**config.mk**
```make
export PLATFORM = ihp-sg13g2
export DESIGN_NAME = control_all_interrupt
export DESIGN_NICKNAME = d
export VERILOG_FILES = /design/src/rtl/control_all_interrupt.sv
export SDC_FILE = /design/constraint.sdc
export NUM_CORES = 1
export LEC_CHECK = 0
export BUFFER_PORTS_ARGS = -buffer_cell sg13g2_buf_2
export CORE_AREA = 20 20 83 86
export CTS_CLUSTER_DIAMETER = 50
export DETAILED_ROUTE_END_ITERATION = 16
export DIE_AREA = 0 0 103 106
export PLACE_DENSITY_LB_ADDON = 0.05
export REMOVE_ABC_BUFFERS = 1
export SYNTH_ARGS = -nofsm -noshare
export SYNTH_HDL_FRONTEND = slang
export SYNTH_SLANG_ARGS = --single-unit
```
**constraint.sdc**
```tcl
create_clock -name clk -period 0.8 [get_ports clk]
set_input_delay 0.08 -clock clk [delete_from_list [all_inputs] [get_ports clk]]
set_output_delay 0.08 -clock clk [all_outputs]
set_load 0.1 [all_outputs]
```
**src/rtl/control_all_interrupt.sv**
```systemverilog
// control_all_interrupt
//   Main decoder for an RV64I single-cycle core with an external interrupt hook.
//   Everything is combinational from the instruction, the ALU flags and irq_in,
//   except irq_out, which is irq_in delayed by one clk.
//
// Ports
//   clk, rst_n                 clock, asynchronous active-low reset (clears irq_out)
//   instruction[31:0]          instruction word being decoded
//   zero, lt, ltu              ALU compare flags (equal, signed <, unsigned <)
//   irq_in                     external interrupt request
//   aluSel[4:0]                ALU operation select
//   aluSrcA / aluSrcB          operand A: rs1/PC, operand B: rs2/immediate
//   dMemWr / dMemRd            data memory write / read enables
//   PCSrc                      next PC is not PC+4
//   resultSrc[1:0]             writeback select (ALU, memory, PC+4, immediate)
//   immSrc[2:0]                immediate format (I, S, B, J, U)
//   regWr                      register-file write enable
//   jump                       JALR (target computed from rs1)
//   branch_s_o, jump_s_o       branch opcode decoded, JAL/JALR decoded
//   irq_out                    registered interrupt acknowledge
//   trap                       trap taken this cycle
module control_all_interrupt (
  input  logic        clk,
  input  logic        rst_n,
  input  logic [31:0] instruction,
  input  logic        zero,
  input  logic        lt,
  input  logic        ltu,
  input  logic        irq_in,
  output logic [4:0]  aluSel,
  output logic        aluSrcA,
  output logic        aluSrcB,
  output logic        dMemWr,
  output logic        dMemRd,
  output logic        PCSrc,
  output logic [1:0]  resultSrc,
  output logic [2:0]  immSrc,
  output logic        regWr,
  output logic        jump,
  output logic        branch_s_o,
  output logic        jump_s_o,
  output logic        irq_out,
  output logic        trap
);

  localparam logic [6:0] OPC_LOAD    = 7'b0000011;
  localparam logic [6:0] OPC_OPIMM   = 7'b0010011;
  localparam logic [6:0] OPC_OPIMM32 = 7'b0011011;
  localparam logic [6:0] OPC_OP      = 7'b0110011;
  localparam logic [6:0] OPC_OP32    = 7'b0111011;
  localparam logic [6:0] OPC_STORE   = 7'b0100011;
  localparam logic [6:0] OPC_BRANCH  = 7'b1100011;
  localparam logic [6:0] OPC_JAL     = 7'b1101111;
  localparam logic [6:0] OPC_JALR    = 7'b1100111;
  localparam logic [6:0] OPC_LUI     = 7'b0110111;
  localparam logic [6:0] OPC_AUIPC   = 7'b0010111;

  localparam logic [4:0] ALU_ADD  = 5'b00000;
  localparam logic [4:0] ALU_SUB  = 5'b00001;
  localparam logic [4:0] ALU_SLL  = 5'b00010;
  localparam logic [4:0] ALU_SLT  = 5'b00011;
  localparam logic [4:0] ALU_SLTU = 5'b00100;
  localparam logic [4:0] ALU_XOR  = 5'b00101;
  localparam logic [4:0] ALU_SRL  = 5'b00110;
  localparam logic [4:0] ALU_SRA  = 5'b00111;
  localparam logic [4:0] ALU_OR   = 5'b01000;
  localparam logic [4:0] ALU_AND  = 5'b01001;
  localparam logic [4:0] ALU_ADDW = 5'b01010;
  localparam logic [4:0] ALU_SUBW = 5'b01011;
  localparam logic [4:0] ALU_SLLW = 5'b01100;
  localparam logic [4:0] ALU_SRLW = 5'b01101;
  localparam logic [4:0] ALU_SRAW = 5'b01110;

  localparam logic [2:0] IMM_I = 3'b000;
  localparam logic [2:0] IMM_S = 3'b001;
  localparam logic [2:0] IMM_B = 3'b010;
  localparam logic [2:0] IMM_J = 3'b011;
  localparam logic [2:0] IMM_U = 3'b100;

  logic [6:0] opcode;
  logic [2:0] funct3;
  logic       alt;
  logic       word_ok;
  logic       unused_bits;

  assign opcode      = instruction[6:0];
  assign funct3      = instruction[14:12];
  assign alt         = instruction[30];
  // Only ADD/SUB, SLL and SRL/SRA have 32-bit word forms.
  assign word_ok     = (funct3 == 3'b000) || (funct3 == 3'b001) || (funct3 == 3'b101);
  assign unused_bits = ^{instruction[31], instruction[29:15], instruction[11:7]};

  // allow_sub: bit 30 is an immediate bit for ADDI, so only register ops may pick SUB.
  function automatic logic [4:0] alu_int(input logic [2:0] f3, input logic a30,
                                         input logic allow_sub);
    case (f3)
      3'b000:  alu_int = (a30 && allow_sub) ? ALU_SUB : ALU_ADD;
      3'b001:  alu_int = ALU_SLL;
      3'b010:  alu_int = ALU_SLT;
      3'b011:  alu_int = ALU_SLTU;
      3'b100:  alu_int = ALU_XOR;
      3'b101:  alu_int = a30 ? ALU_SRA : ALU_SRL;
      3'b110:  alu_int = ALU_OR;
      default: alu_int = ALU_AND;
    endcase
  endfunction

  function automatic logic [4:0] alu_word(input logic [2:0] f3, input logic a30,
                                          input logic allow_sub);
    case (f3)
      3'b000:  alu_word = (a30 && allow_sub) ? ALU_SUBW : ALU_ADDW;
      3'b001:  alu_word = ALU_SLLW;
      3'b101:  alu_word = a30 ? ALU_SRAW : ALU_SRLW;
      default: alu_word = ALU_ADD;
    endcase
  endfunction

  logic [4:0] alu_sel;
  logic       src_a, src_b, mem_wr, mem_rd, reg_wr, jmp, br, js, cond;
  logic [1:0] res_src;
  logic [2:0] imm_src;

  always_comb begin
    alu_sel = ALU_ADD;
    src_a   = 1'b0;
    src_b   = 1'b0;
    mem_wr  = 1'b0;
    mem_rd  = 1'b0;
    reg_wr  = 1'b0;
    jmp     = 1'b0;
    br      = 1'b0;
    js      = 1'b0;
    cond    = 1'b0;
    res_src = 2'b00;
    imm_src = IMM_I;
    case (opcode)
      OPC_LOAD: if (funct3 != 3'b111) begin
        reg_wr  = 1'b1;
        src_b   = 1'b1;
        mem_rd  = 1'b1;
        res_src = 2'b01;
      end
      OPC_OPIMM: begin
        reg_wr  = 1'b1;
        src_b   = 1'b1;
        alu_sel = alu_int(funct3, alt, 1'b0);
      end
      OPC_OPIMM32: if (word_ok) begin
        reg_wr  = 1'b1;
        src_b   = 1'b1;
        alu_sel = alu_word(funct3, alt, 1'b0);
      end
      OPC_OP: begin
        reg_wr  = 1'b1;
        alu_sel = alu_int(funct3, alt, 1'b1);
      end
      OPC_OP32: if (word_ok) begin
        reg_wr  = 1'b1;
        alu_sel = alu_word(funct3, alt, 1'b1);
      end
      OPC_STORE: if (!funct3[2]) begin
        mem_wr  = 1'b1;
        src_b   = 1'b1;
        imm_src = IMM_S;
      end
      OPC_BRANCH: begin
        br      = 1'b1;
        alu_sel = ALU_SUB;
        imm_src = IMM_B;
        case (funct3)
          3'b000:  cond = zero;
          3'b001:  cond = !zero;
          3'b100:  cond = lt;
          3'b101:  cond = !lt;
          3'b110:  cond = ltu;
          3'b111:  cond = !ltu;
          default: cond = 1'b0;
        endcase
      end
      OPC_JAL: begin
        js      = 1'b1;
        reg_wr  = 1'b1;
        res_src = 2'b10;
        imm_src = IMM_J;
        src_a   = 1'b1;
        src_b   = 1'b1;
      end
      OPC_JALR: begin
        js      = 1'b1;
        jmp     = 1'b1;
        reg_wr  = 1'b1;
        res_src = 2'b10;
        src_b   = 1'b1;
      end
      OPC_LUI: begin
        reg_wr  = 1'b1;
        res_src = 2'b11;
        imm_src = IMM_U;
      end
      OPC_AUIPC: begin
        reg_wr  = 1'b1;
        src_a   = 1'b1;
        src_b   = 1'b1;
        imm_src = IMM_U;
      end
      default: ;
    endcase
  end

  // An interrupt suppresses all architectural side effects and redirects the PC.
  assign aluSel     = alu_sel;
  assign aluSrcA    = src_a;
  assign aluSrcB    = src_b;
  assign resultSrc  = res_src;
  assign immSrc     = imm_src;
  assign jump       = jmp;
  assign branch_s_o = br;
  assign jump_s_o   = js;
  assign regWr      = reg_wr & ~irq_in;
  assign dMemWr     = mem_wr & ~irq_in;
  assign dMemRd     = mem_rd & ~irq_in;
  assign PCSrc      = (br & cond) | js | irq_in;
  assign trap       = irq_in;

  logic irq_q, irq_d;

  assign irq_d = irq_in;

  always_ff @(posedge clk or negedge rst_n) begin
    if (!rst_n) irq_q <= 1'b0;
    else        irq_q <= irq_d;
  end

  assign irq_out = irq_q;

endmodule

```
**ihp-sg13g2_excerpts/config.mk**
```make
# Excerpt of ihp-sg13g2/config.mk
# The design's config.mk overrides what is set with ?=.
export DONT_USE_CELLS += \
sg13g2_lgcp_1 \
sg13g2_sighold \
sg13g2_slgcp_1 \
sg13g2_dfrbp_2
export IO_PLACER_V ?= Metal2
export IO_PLACER_H ?= Metal3
export MIN_ROUTING_LAYER    ?= Metal2
export MAX_ROUTING_LAYER    ?= Metal5
```
**ihp-sg13g2_excerpts/tech.lef**
```lef
# Excerpt of ihp-sg13g2/lef/sg13g2_tech.lef
LAYER Metal2
  TYPE ROUTING ;
  DIRECTION VERTICAL ;
  PITCH 0.48 ;
  WIDTH 0.20 ;
END Metal2
LAYER Metal3
  TYPE ROUTING ;
  DIRECTION HORIZONTAL ;
  PITCH 0.42 ;
  WIDTH 0.20 ;
END Metal3
LAYER Metal4
  TYPE ROUTING ;
  DIRECTION VERTICAL ;
  PITCH 0.48 ;
  WIDTH 0.20 ;
END Metal4
LAYER Metal5
  TYPE ROUTING ;
  DIRECTION HORIZONTAL ;
  PITCH 0.42 ;
  WIDTH 0.20 ;
END Metal5
# Excerpt of ihp-sg13g2/lef/sg13g2_stdcell.lef
SITE CoreSite
  CLASS CORE ;
  SIZE 0.48 BY 3.78 ;
END CoreSite
```
**ihp-sg13g2_excerpts/setRC.tcl**
```tcl
# Excerpt of ihp-sg13g2/setRC.tcl
# kohm/um and pF/um, for estimates until the routed wires are extracted.
set_layer_rc -layer Metal2 -resistance 2.53519E-03 -capacitance 1.69121E-04
set_layer_rc -layer Metal3 -resistance 1.54329E-03 -capacitance 1.82832E-04
set_layer_rc -layer Metal4 -resistance 6.31424E-04 -capacitance 1.66454E-04
set_layer_rc -layer Metal5 -resistance 6.84051E-04 -capacitance 8.57431E-05
set_wire_rc -signal -resistance 2.07259E-03 -capacitance 1.73072E-04
set_wire_rc -clock -resistance 2.48603E-03 -capacitance 1.44812E-04
```
**ihp-sg13g2_excerpts/cells.lib**
```liberty
/* An excerpt, not the whole library; the values are those that the flow read. It holds, for a
   selection of cell families, the type with the most instances after synthesis. It also covers part
   of the worst setup path after layout. Some of that path's arcs have their delay table, in full.
   Of an arc's conditions, only those that set its delay on the path are kept. Other cells,
   attributes and tables are omitted. */
/* ihp-sg13g2/lib/sg13g2_stdcell_typ_1p20V_25C.lib */
library (sg13g2_stdcell_typ_1p20V_25C) {
  delay_model : table_lookup;
  capacitive_load_unit (1,pf);
  leakage_power_unit : "1pW";
  time_unit : "1ns";
  voltage_unit : "1V";
  nom_temperature : 25;
  nom_voltage : 1.2;
  operating_conditions (sg13g2_stdcell_typ_1p20V_25C) {
    process : 1;
    temperature : 25;
    voltage : 1.2;
  }
  lu_table_template (TIMING_DELAY_7x7ds1) {
    variable_1 : input_net_transition;
    variable_2 : total_output_net_capacitance;
  }
  cell (sg13g2_a21o_1) {
    area : 12.7008;
    pin (X) {
      direction : "output";
      function : "((A1*A2)+B1)";
      timing () {
        related_pin : "B1";
        timing_sense : positive_unate;
        timing_type : combinational;
        when : "(A1 * !A2)";
        cell_rise (TIMING_DELAY_7x7ds1) {
          index_1 ("0.0186, 0.0966, 0.174, 0.3294, 0.6408, 1.263, 2.5074");
          index_2 ("0.001, 0.0234, 0.039, 0.0648, 0.108, 0.18, 0.3");
          values ( \
            "0.0528939, 0.119182, 0.162454, 0.234033, 0.353477, 0.552233, 0.883901", \
            "0.0869486, 0.154797, 0.198204, 0.269648, 0.389098, 0.588219, 0.919637", \
            "0.1082, 0.178382, 0.221807, 0.293328, 0.412742, 0.611809, 0.94361", \
            "0.137853, 0.21279, 0.256154, 0.327663, 0.447181, 0.64617, 0.977618", \
            "0.178423, 0.263195, 0.306937, 0.377996, 0.497731, 0.696729, 1.02797", \
            "0.22932, 0.331993, 0.376173, 0.446838, 0.56613, 0.765371, 1.09687", \
            "0.294517, 0.42102, 0.470715, 0.5439, 0.663556, 0.86313, 1.19448" \
          );
        }
      }
    }
    pin (A1) {
      direction : "input";
      capacitance : 0.00271758;
    }
    pin (A2) {
      direction : "input";
      capacitance : 0.00280734;
    }
    pin (B1) {
      direction : "input";
      capacitance : 0.00263163;
    }
  }
  cell (sg13g2_a21oi_1) {
    area : 9.072;
    cell_leakage_power : 114.477;
    pin (Y) {
      direction : "output";
      function : "!((A1*A2)+B1)";
    }
    pin (A1) {
      direction : "input";
      capacitance : 0.00301392;
    }
    pin (A2) {
      direction : "input";
      capacitance : 0.00304949;
    }
    pin (B1) {
      direction : "input";
      capacitance : 0.00287829;
    }
  }
  cell (sg13g2_and3_2) {
    area : 12.7008;
    pin (X) {
      direction : "output";
      function : "(A*B*C)";
      timing () {
        related_pin : "A";
        timing_sense : positive_unate;
        timing_type : combinational;
        cell_rise (TIMING_DELAY_7x7ds1) {
          index_1 ("0.0186, 0.0966, 0.174, 0.3294, 0.6408, 1.263, 2.5074");
          index_2 ("0.001, 0.0468, 0.078, 0.1296, 0.216, 0.36, 0.6");
          values ( \
            "0.112059, 0.200639, 0.246412, 0.319318, 0.439846, 0.640213, 0.973337", \
            "0.146686, 0.235933, 0.281374, 0.354278, 0.474819, 0.675016, 1.0095", \
            "0.174149, 0.264959, 0.310535, 0.383487, 0.504246, 0.704452, 1.03868", \
            "0.216116, 0.310675, 0.356598, 0.429136, 0.549971, 0.750196, 1.08408", \
            "0.27672, 0.378962, 0.424422, 0.496783, 0.616523, 0.815565, 1.14877", \
            "0.358512, 0.476624, 0.524906, 0.5966, 0.716729, 0.914804, 1.24701", \
            "0.473982, 0.614811, 0.668613, 0.74054, 0.859876, 1.05875, 1.39216" \
          );
        }
      }
    }
    pin (A) {
      direction : "input";
      capacitance : 0.00255446;
    }
    pin (B) {
      direction : "input";
      capacitance : 0.00252396;
    }
    pin (C) {
      direction : "input";
      capacitance : 0.00252784;
    }
  }
  cell (sg13g2_buf_8) {
    area : 23.5872;
    pin (X) {
      direction : "output";
      function : "A";
      timing () {
        related_pin : "A";
        timing_sense : positive_unate;
        timing_type : combinational;
        cell_rise (TIMING_DELAY_7x7ds1) {
          index_1 ("0.0186, 0.0966, 0.174, 0.3294, 0.6408, 1.263, 2.5074");
          index_2 ("0.001, 0.1872, 0.312, 0.5184, 0.864, 1.44, 2.4");
          values ( \
            "0.0558704, 0.128711, 0.172578, 0.244419, 0.365035, 0.565099, 0.898737", \
            "0.0936785, 0.167695, 0.211413, 0.283443, 0.403843, 0.604508, 0.938082", \
            "0.118276, 0.194256, 0.23788, 0.309986, 0.430223, 0.630608, 0.964049", \
            "0.153844, 0.234287, 0.277558, 0.348997, 0.468887, 0.668695, 1.00243", \
            "0.202884, 0.292883, 0.335451, 0.406911, 0.526009, 0.725633, 1.05896", \
            "0.269509, 0.377137, 0.419155, 0.489546, 0.608051, 0.806617, 1.13888", \
            "0.359444, 0.487487, 0.536873, 0.606497, 0.725066, 0.923544, 1.25452" \
          );
        }
      }
    }
    pin (A) {
      direction : "input";
      capacitance : 0.00856578;
    }
  }
  cell (sg13g2_inv_1) {
    area : 5.4432;
    cell_leakage_power : 63.0032;
    pin (Y) {
      direction : "output";
      function : "!(A)";
    }
    pin (A) {
      direction : "input";
      capacitance : 0.00286745;
    }
  }
  cell (sg13g2_nand2_1) {
    area : 7.2576;
    cell_leakage_power : 81.2456;
    pin (Y) {
      direction : "output";
      function : "!(A*B)";
    }
    pin (A) {
      direction : "input";
      capacitance : 0.00288593;
    }
    pin (B) {
      direction : "input";
      capacitance : 0.00297812;
    }
  }
  cell (sg13g2_nor2_1) {
    area : 7.2576;
    cell_leakage_power : 82.9235;
    pin (Y) {
      direction : "output";
      function : "!(A+B)";
    }
    pin (A) {
      direction : "input";
      capacitance : 0.00304068;
    }
    pin (B) {
      direction : "input";
      capacitance : 0.00291906;
    }
  }
  cell (sg13g2_o21ai_1) {
    area : 9.072;
    cell_leakage_power : 126.64;
    pin (Y) {
      direction : "output";
      function : "!((A1+A2)*B1)";
    }
    pin (A1) {
      direction : "input";
      capacitance : 0.00337155;
    }
    pin (A2) {
      direction : "input";
      capacitance : 0.0033406;
    }
    pin (B1) {
      direction : "input";
      capacitance : 0.00320963;
    }
  }
}
```
# [The excerpt's cells in the synthesized netlist]
[synth_cells_by_type] cell_type="a21oi_1" n=8 area_um2=72.6
[synth_cells_by_type] cell_type="o21ai_1" n=8 area_um2=72.6
[synth_cells_by_type] cell_type="nor2_1" n=7 area_um2=50.8
[synth_cells_by_type] cell_type="inv_1" n=7 area_um2=38.1
[synth_cells_by_type] cell_type="nand2_1" n=5 area_um2=36.3
[synth_cells_by_type] cell_type="buf_8" n=3 area_um2=70.8
[synth_cells_by_type] cell_type="a21o_1" n=1 area_um2=12.7
[synth_cells_by_type] cell_type="types not in the excerpt (24)" n=42 area_um2=493.4
[synth_cells_by_type] cell_type="total" n=81 area_um2=847.2

# [Worst setup path after layout, arc by arc]
# Extracted parasitics: loads include the wires, and delays are computed at the effective capacitance, not at the whole load.
[layout_path_start] path_type="input to output" port_arrival_ns=0.0800
[layout_path_arcs] cell_type="buf_2" arc="A to X" edge_in_out="rise to rise" input_wire_delay_ns=0.0000 input_slew_ns=0.0001 load_cap_pF=0.0199 arc_delay_ns=0.0758 t_out_ns=0.1559
[layout_path_arcs] cell_type="inv_1" arc="A to Y" edge_in_out="rise to fall" input_wire_delay_ns=0.0002 input_slew_ns=0.0497 load_cap_pF=0.0063 arc_delay_ns=0.0425 t_out_ns=0.1986
[layout_path_arcs] cell_type="nor3_2" arc="A to Y" edge_in_out="fall to rise" input_wire_delay_ns=0.0000 input_slew_ns=0.0304 load_cap_pF=0.0064 arc_delay_ns=0.0979 t_out_ns=0.2966
[layout_path_arcs] cell_type="and3_2" arc="A to X" edge_in_out="rise to rise" input_wire_delay_ns=0.0000 input_slew_ns=0.0827 load_cap_pF=0.0301 arc_delay_ns=0.1969 t_out_ns=0.4935
[layout_path_arcs] cell_type="buf_8" arc="A to X" edge_in_out="rise to rise" input_wire_delay_ns=0.0002 input_slew_ns=0.0854 load_cap_pF=0.0129 arc_delay_ns=0.0930 t_out_ns=0.5867
[layout_path_arcs] cell_type="or2_1" arc="B to X" edge_in_out="rise to rise" input_wire_delay_ns=0.0001 input_slew_ns=0.0231 load_cap_pF=0.0057 arc_delay_ns=0.0680 t_out_ns=0.6548
[layout_path_arcs] cell_type="a21o_1" arc="B1 to X" edge_in_out="rise to rise" input_wire_delay_ns=0.0001 input_slew_ns=0.0343 load_cap_pF=0.0177 arc_delay_ns=0.1094 t_out_ns=0.7643
[layout_path_arcs] cell_type="buf_16" arc="A to X" edge_in_out="rise to rise" input_wire_delay_ns=0.0001 input_slew_ns=0.0838 load_cap_pF=0.1041 arc_delay_ns=0.1070 t_out_ns=0.8714
[layout_capture] arrival_ns=0.8738 t_required_ns=0.7200 slack_ns=-0.1538

==> results.py <==
metrics = {
    "yosys": {
        "netlist_top_cells_area": "a21oi_1 (8.6%), o21ai_1 (8.6%), buf_8 (8.4%), nor2_1 (6.0%), dfrbpq_1 (5.8%)",
        "synthXorXnorAreaFrac": 0.0343,
        "syn_inst": 81,
        "synth_compound_area_frac": 0.212,
        "synth_top_area_frac": 0.0857,
        "synth_top_cell_by_area": "a21oi_1",
        "synth_area_um2": 847,
        "synth_seq_cells": 1,
        "synth-simple-area-share": 0.501,
        "ys_warn_count": 1,
        "synth_comb_area_leader": "simple AND/OR/NAND/NOR gates",
        "avgSynthCellArea_um2": 10.5,
        "ys_seq_area_frac": 0.0578,
        "synth_cell_types": 31,
        "synth.area.mux_share": 0.0214,
    },
    "floorplan": {
        "fp.dieH_um": 106,
        "io_pins": 59,
        "core_mm2": 0.00377,
        "num_rows": 16,
        "fp.dieW_um": 103,
        "start_util": 0.225,
        "fp.dieArea_mm2": 0.0109,
        "tapCellCount": 0,
    },
    "sta": {
        "min_period_ns": 0.954,
        "layout_setup_ws_ns": -0.154,
        "grt_setup_unrepaired": "yes",
        "fin_tns_setup_ns": -1.41,
        "fmax_ghz": 1.05,
        "worstMarginPinSlew_ns": 0.218,
        "final-max-slew-violation-count": 0,
        "setup_viol": 17,
        "slew_headroom": 0.913,
        "final-hold-violation-count": 0,
        "drv_fanout": 0,
        "fin_crit_sh": 1.19,
    },
    "final_layout": {
        "antenna_cells": 0,
        "final_area_mm2": 0.00232,
        "largest_register_ffs": 1,
        "syn_to_final_growth_pct": 174,
        "fin_nets": 192,
        "drive_gt1_frac": 0.507,
    },
    "power": {
        "seqPwrFrac": 0.184,
        "p_comb_mw": 0.306,
        "powerDensity_mw_per_mm2": 162,
        "power_leader": "combinational cells",
        "p_seq_mw": 0.0692,
        "power.leakage_nw": 129,
        "switching_share": 0.413,
        "peakVddDrop_mv": 1.40,
        "internal_power_mw": 0.220,
        "pwr-share-comb": 0.816,
        "power_switching_mw": 0.155,
    },
    "global_routing": {
        "grt.total_usage": 0.0420,
        "antenna_found_initial": 0,
        "grt_pass1_wl_mm": 5.15,
        "grt_pass1_vias": 774,
        "grt_max_degree": 9,
        "overflow": 0,
    },
    "critical_path": {
        "slowest_delay_ns": 0.20,
        "worstPathArrival_ns": 0.87,
        "crit_family": "simple AND/OR/NAND/NOR gates",
        "endpoint_kind": "output port",
        "crit_fanout": 4,
        "crit_slowest_cell": "and3_2",
        "cp.required_ns": 0.72,
        "critPathBufInv": 4,
        "start_kind": "input pin",
        "crit_type": "in -> out",
        "crit_path_cell_trace": "buf_2, inv_1, nor3_2, and3_2, buf_8, or2_1, a21o_1, buf_16",
    },
    "routing": {
        "drcViolationCount": 0,
        "vias": 739,
        "firstDrtPassIters": 4,
        "wire_per_inst_um": 22.2,
        "ant_nets": 0,
        "finalWirelength_mm": 3.38,
        "via_per_inst": 4.86,
        "dr.first_iter.drc_count": 18,
    },
    "place": {
        "port_buffers": 36,
        "dpl.hpwl_mm": 2.91,
        "gp_congestion": 0.519,
        "placed_cell_area_mm2": 0.00200,
    },
    "status": {
        "violations": "setup timing",
        "status": "finished, violations left",
    },
    "worst_hold_path": {
        "hold_class": "in -> reg",
    },
    "clocking": {
        "cts_hold_buf": 0,
        "path_clk_slew_ns": 0,
    },
    "job": {
        "maxCapViolations": 0,
    },
}
[cell type report]
class	instances	area (um^2)
multi-input cells	65	715
inverters	7	39.9
tie cells	1	7.26
flip-flops and latches	1	49.0
repair buffers	78	1510
fillers	202	1460
[per-stage QoR]
step / worst slack (ns) / hold slack, ns / std cells / power [mW] / utilization
finish: -0.154 / 0.223 / 152 / 0.375 / 0.614
floorplan: -0.824 / 0.112 / 74 / 0.181 / -
detailed placement: -0.198 / 0.216 / 146 / 0.331 / 0.530
CTS: -0.153 / 0.217 / 152 / 0.360 / 0.580
global placement: -0.189 / 0.212 / 146 / 0.328 / 0.530
global route: -0.218 / 0.236 / 152 / 0.394 / 0.614
[cell usage after synthesis]
cell type and instances:
a21oi_1 8, o21ai_1 8, inv_1 7, nor2_1 7, nand2_1 5, and2_1 4, nand2b_1 4, nor2b_1 4
buf_1 3, buf_8 3, nand3_1 3, or2_1 3, a22oi_1 2, and3_1 2, nor3_2 2, a21o_1 1
and4_1 1, buf_2 1, dfrbpq_1 1, mux2_1 1, nand2_2 1, nand3b_1 1, nor2_2 1, nor2b_2 1
nor3_1 1, nor4_1 1, nor4_2 1, or3_1 1, tielo 1, xnor2_1 1, xor2_1 1
[repair_timing]
action / 4_1_cts / 5_1_grt
setup buffers: 7 / 3
cloned: 0 / 0
pin swaps: 11 / 7
gates resized for setup: 26 / 18
endpoints found under the setup margin: 18 / 18
[worst paths after layout]
check / from / to / slack (ns) / depth (start not counted)
worst max-delay path: instruction[6] / PCSrc / -0.15 / 8
worst min-delay path: irq_in / irq_out / 0.22 / 1
max in group asynchronous: rst_n / irq_out / 0.54 / 1
min in group asynchronous: rst_n / irq_out / 0.24 / 1
[logic make-up after synthesis]
| family | Yosys count |
|---|---|
| AND/OR/NAND/NOR | 43 |
| AO/OA/AOI/OAI | 19 |
| buffers and inverters | 14 |
| XOR/XNOR | 2 |
| multiplexers | 1 |
| flip-flops | 1 |
| other | 1 |
[placed cells by master, fill, tap and decap left out, types with 2 or more instances in the layout]
cell / instances
nor2_2: 3
nor2b_1: 2
a22oi_1: 2
o21ai_1: 8
a21oi_2: 3
or2_1: 3
buf_2: 23
and2_2: 4
nor3_2: 2
buf_16: 20
nand2b_1: 2
nand2_2: 5
nand3_1: 3
a21oi_1: 5
buf_1: 26
nand2b_2: 2
inv_1: 6
nor2_1: 5
nor2b_2: 3
buf_8: 8
[routing by layer]
layer	up-vias	track usage	wire length, um
Metal2	319	0.108	1780
Metal3	11	0.0665	1550
Metal4	0	0	56
Metal1	409	-	-
Metal5	-	0	0
[power groups by stage]
stage	clock (mW)	combinational (mW)	sequential, mW
global route	0	0.325	0.0693
CTS	0	0.291	0.0692
detailed placement	0	0.262	0.0692
global placement	0	0.259	0.0692
floorplan	0	0.103	0.0780
Power figures use the tool's default switching activity.
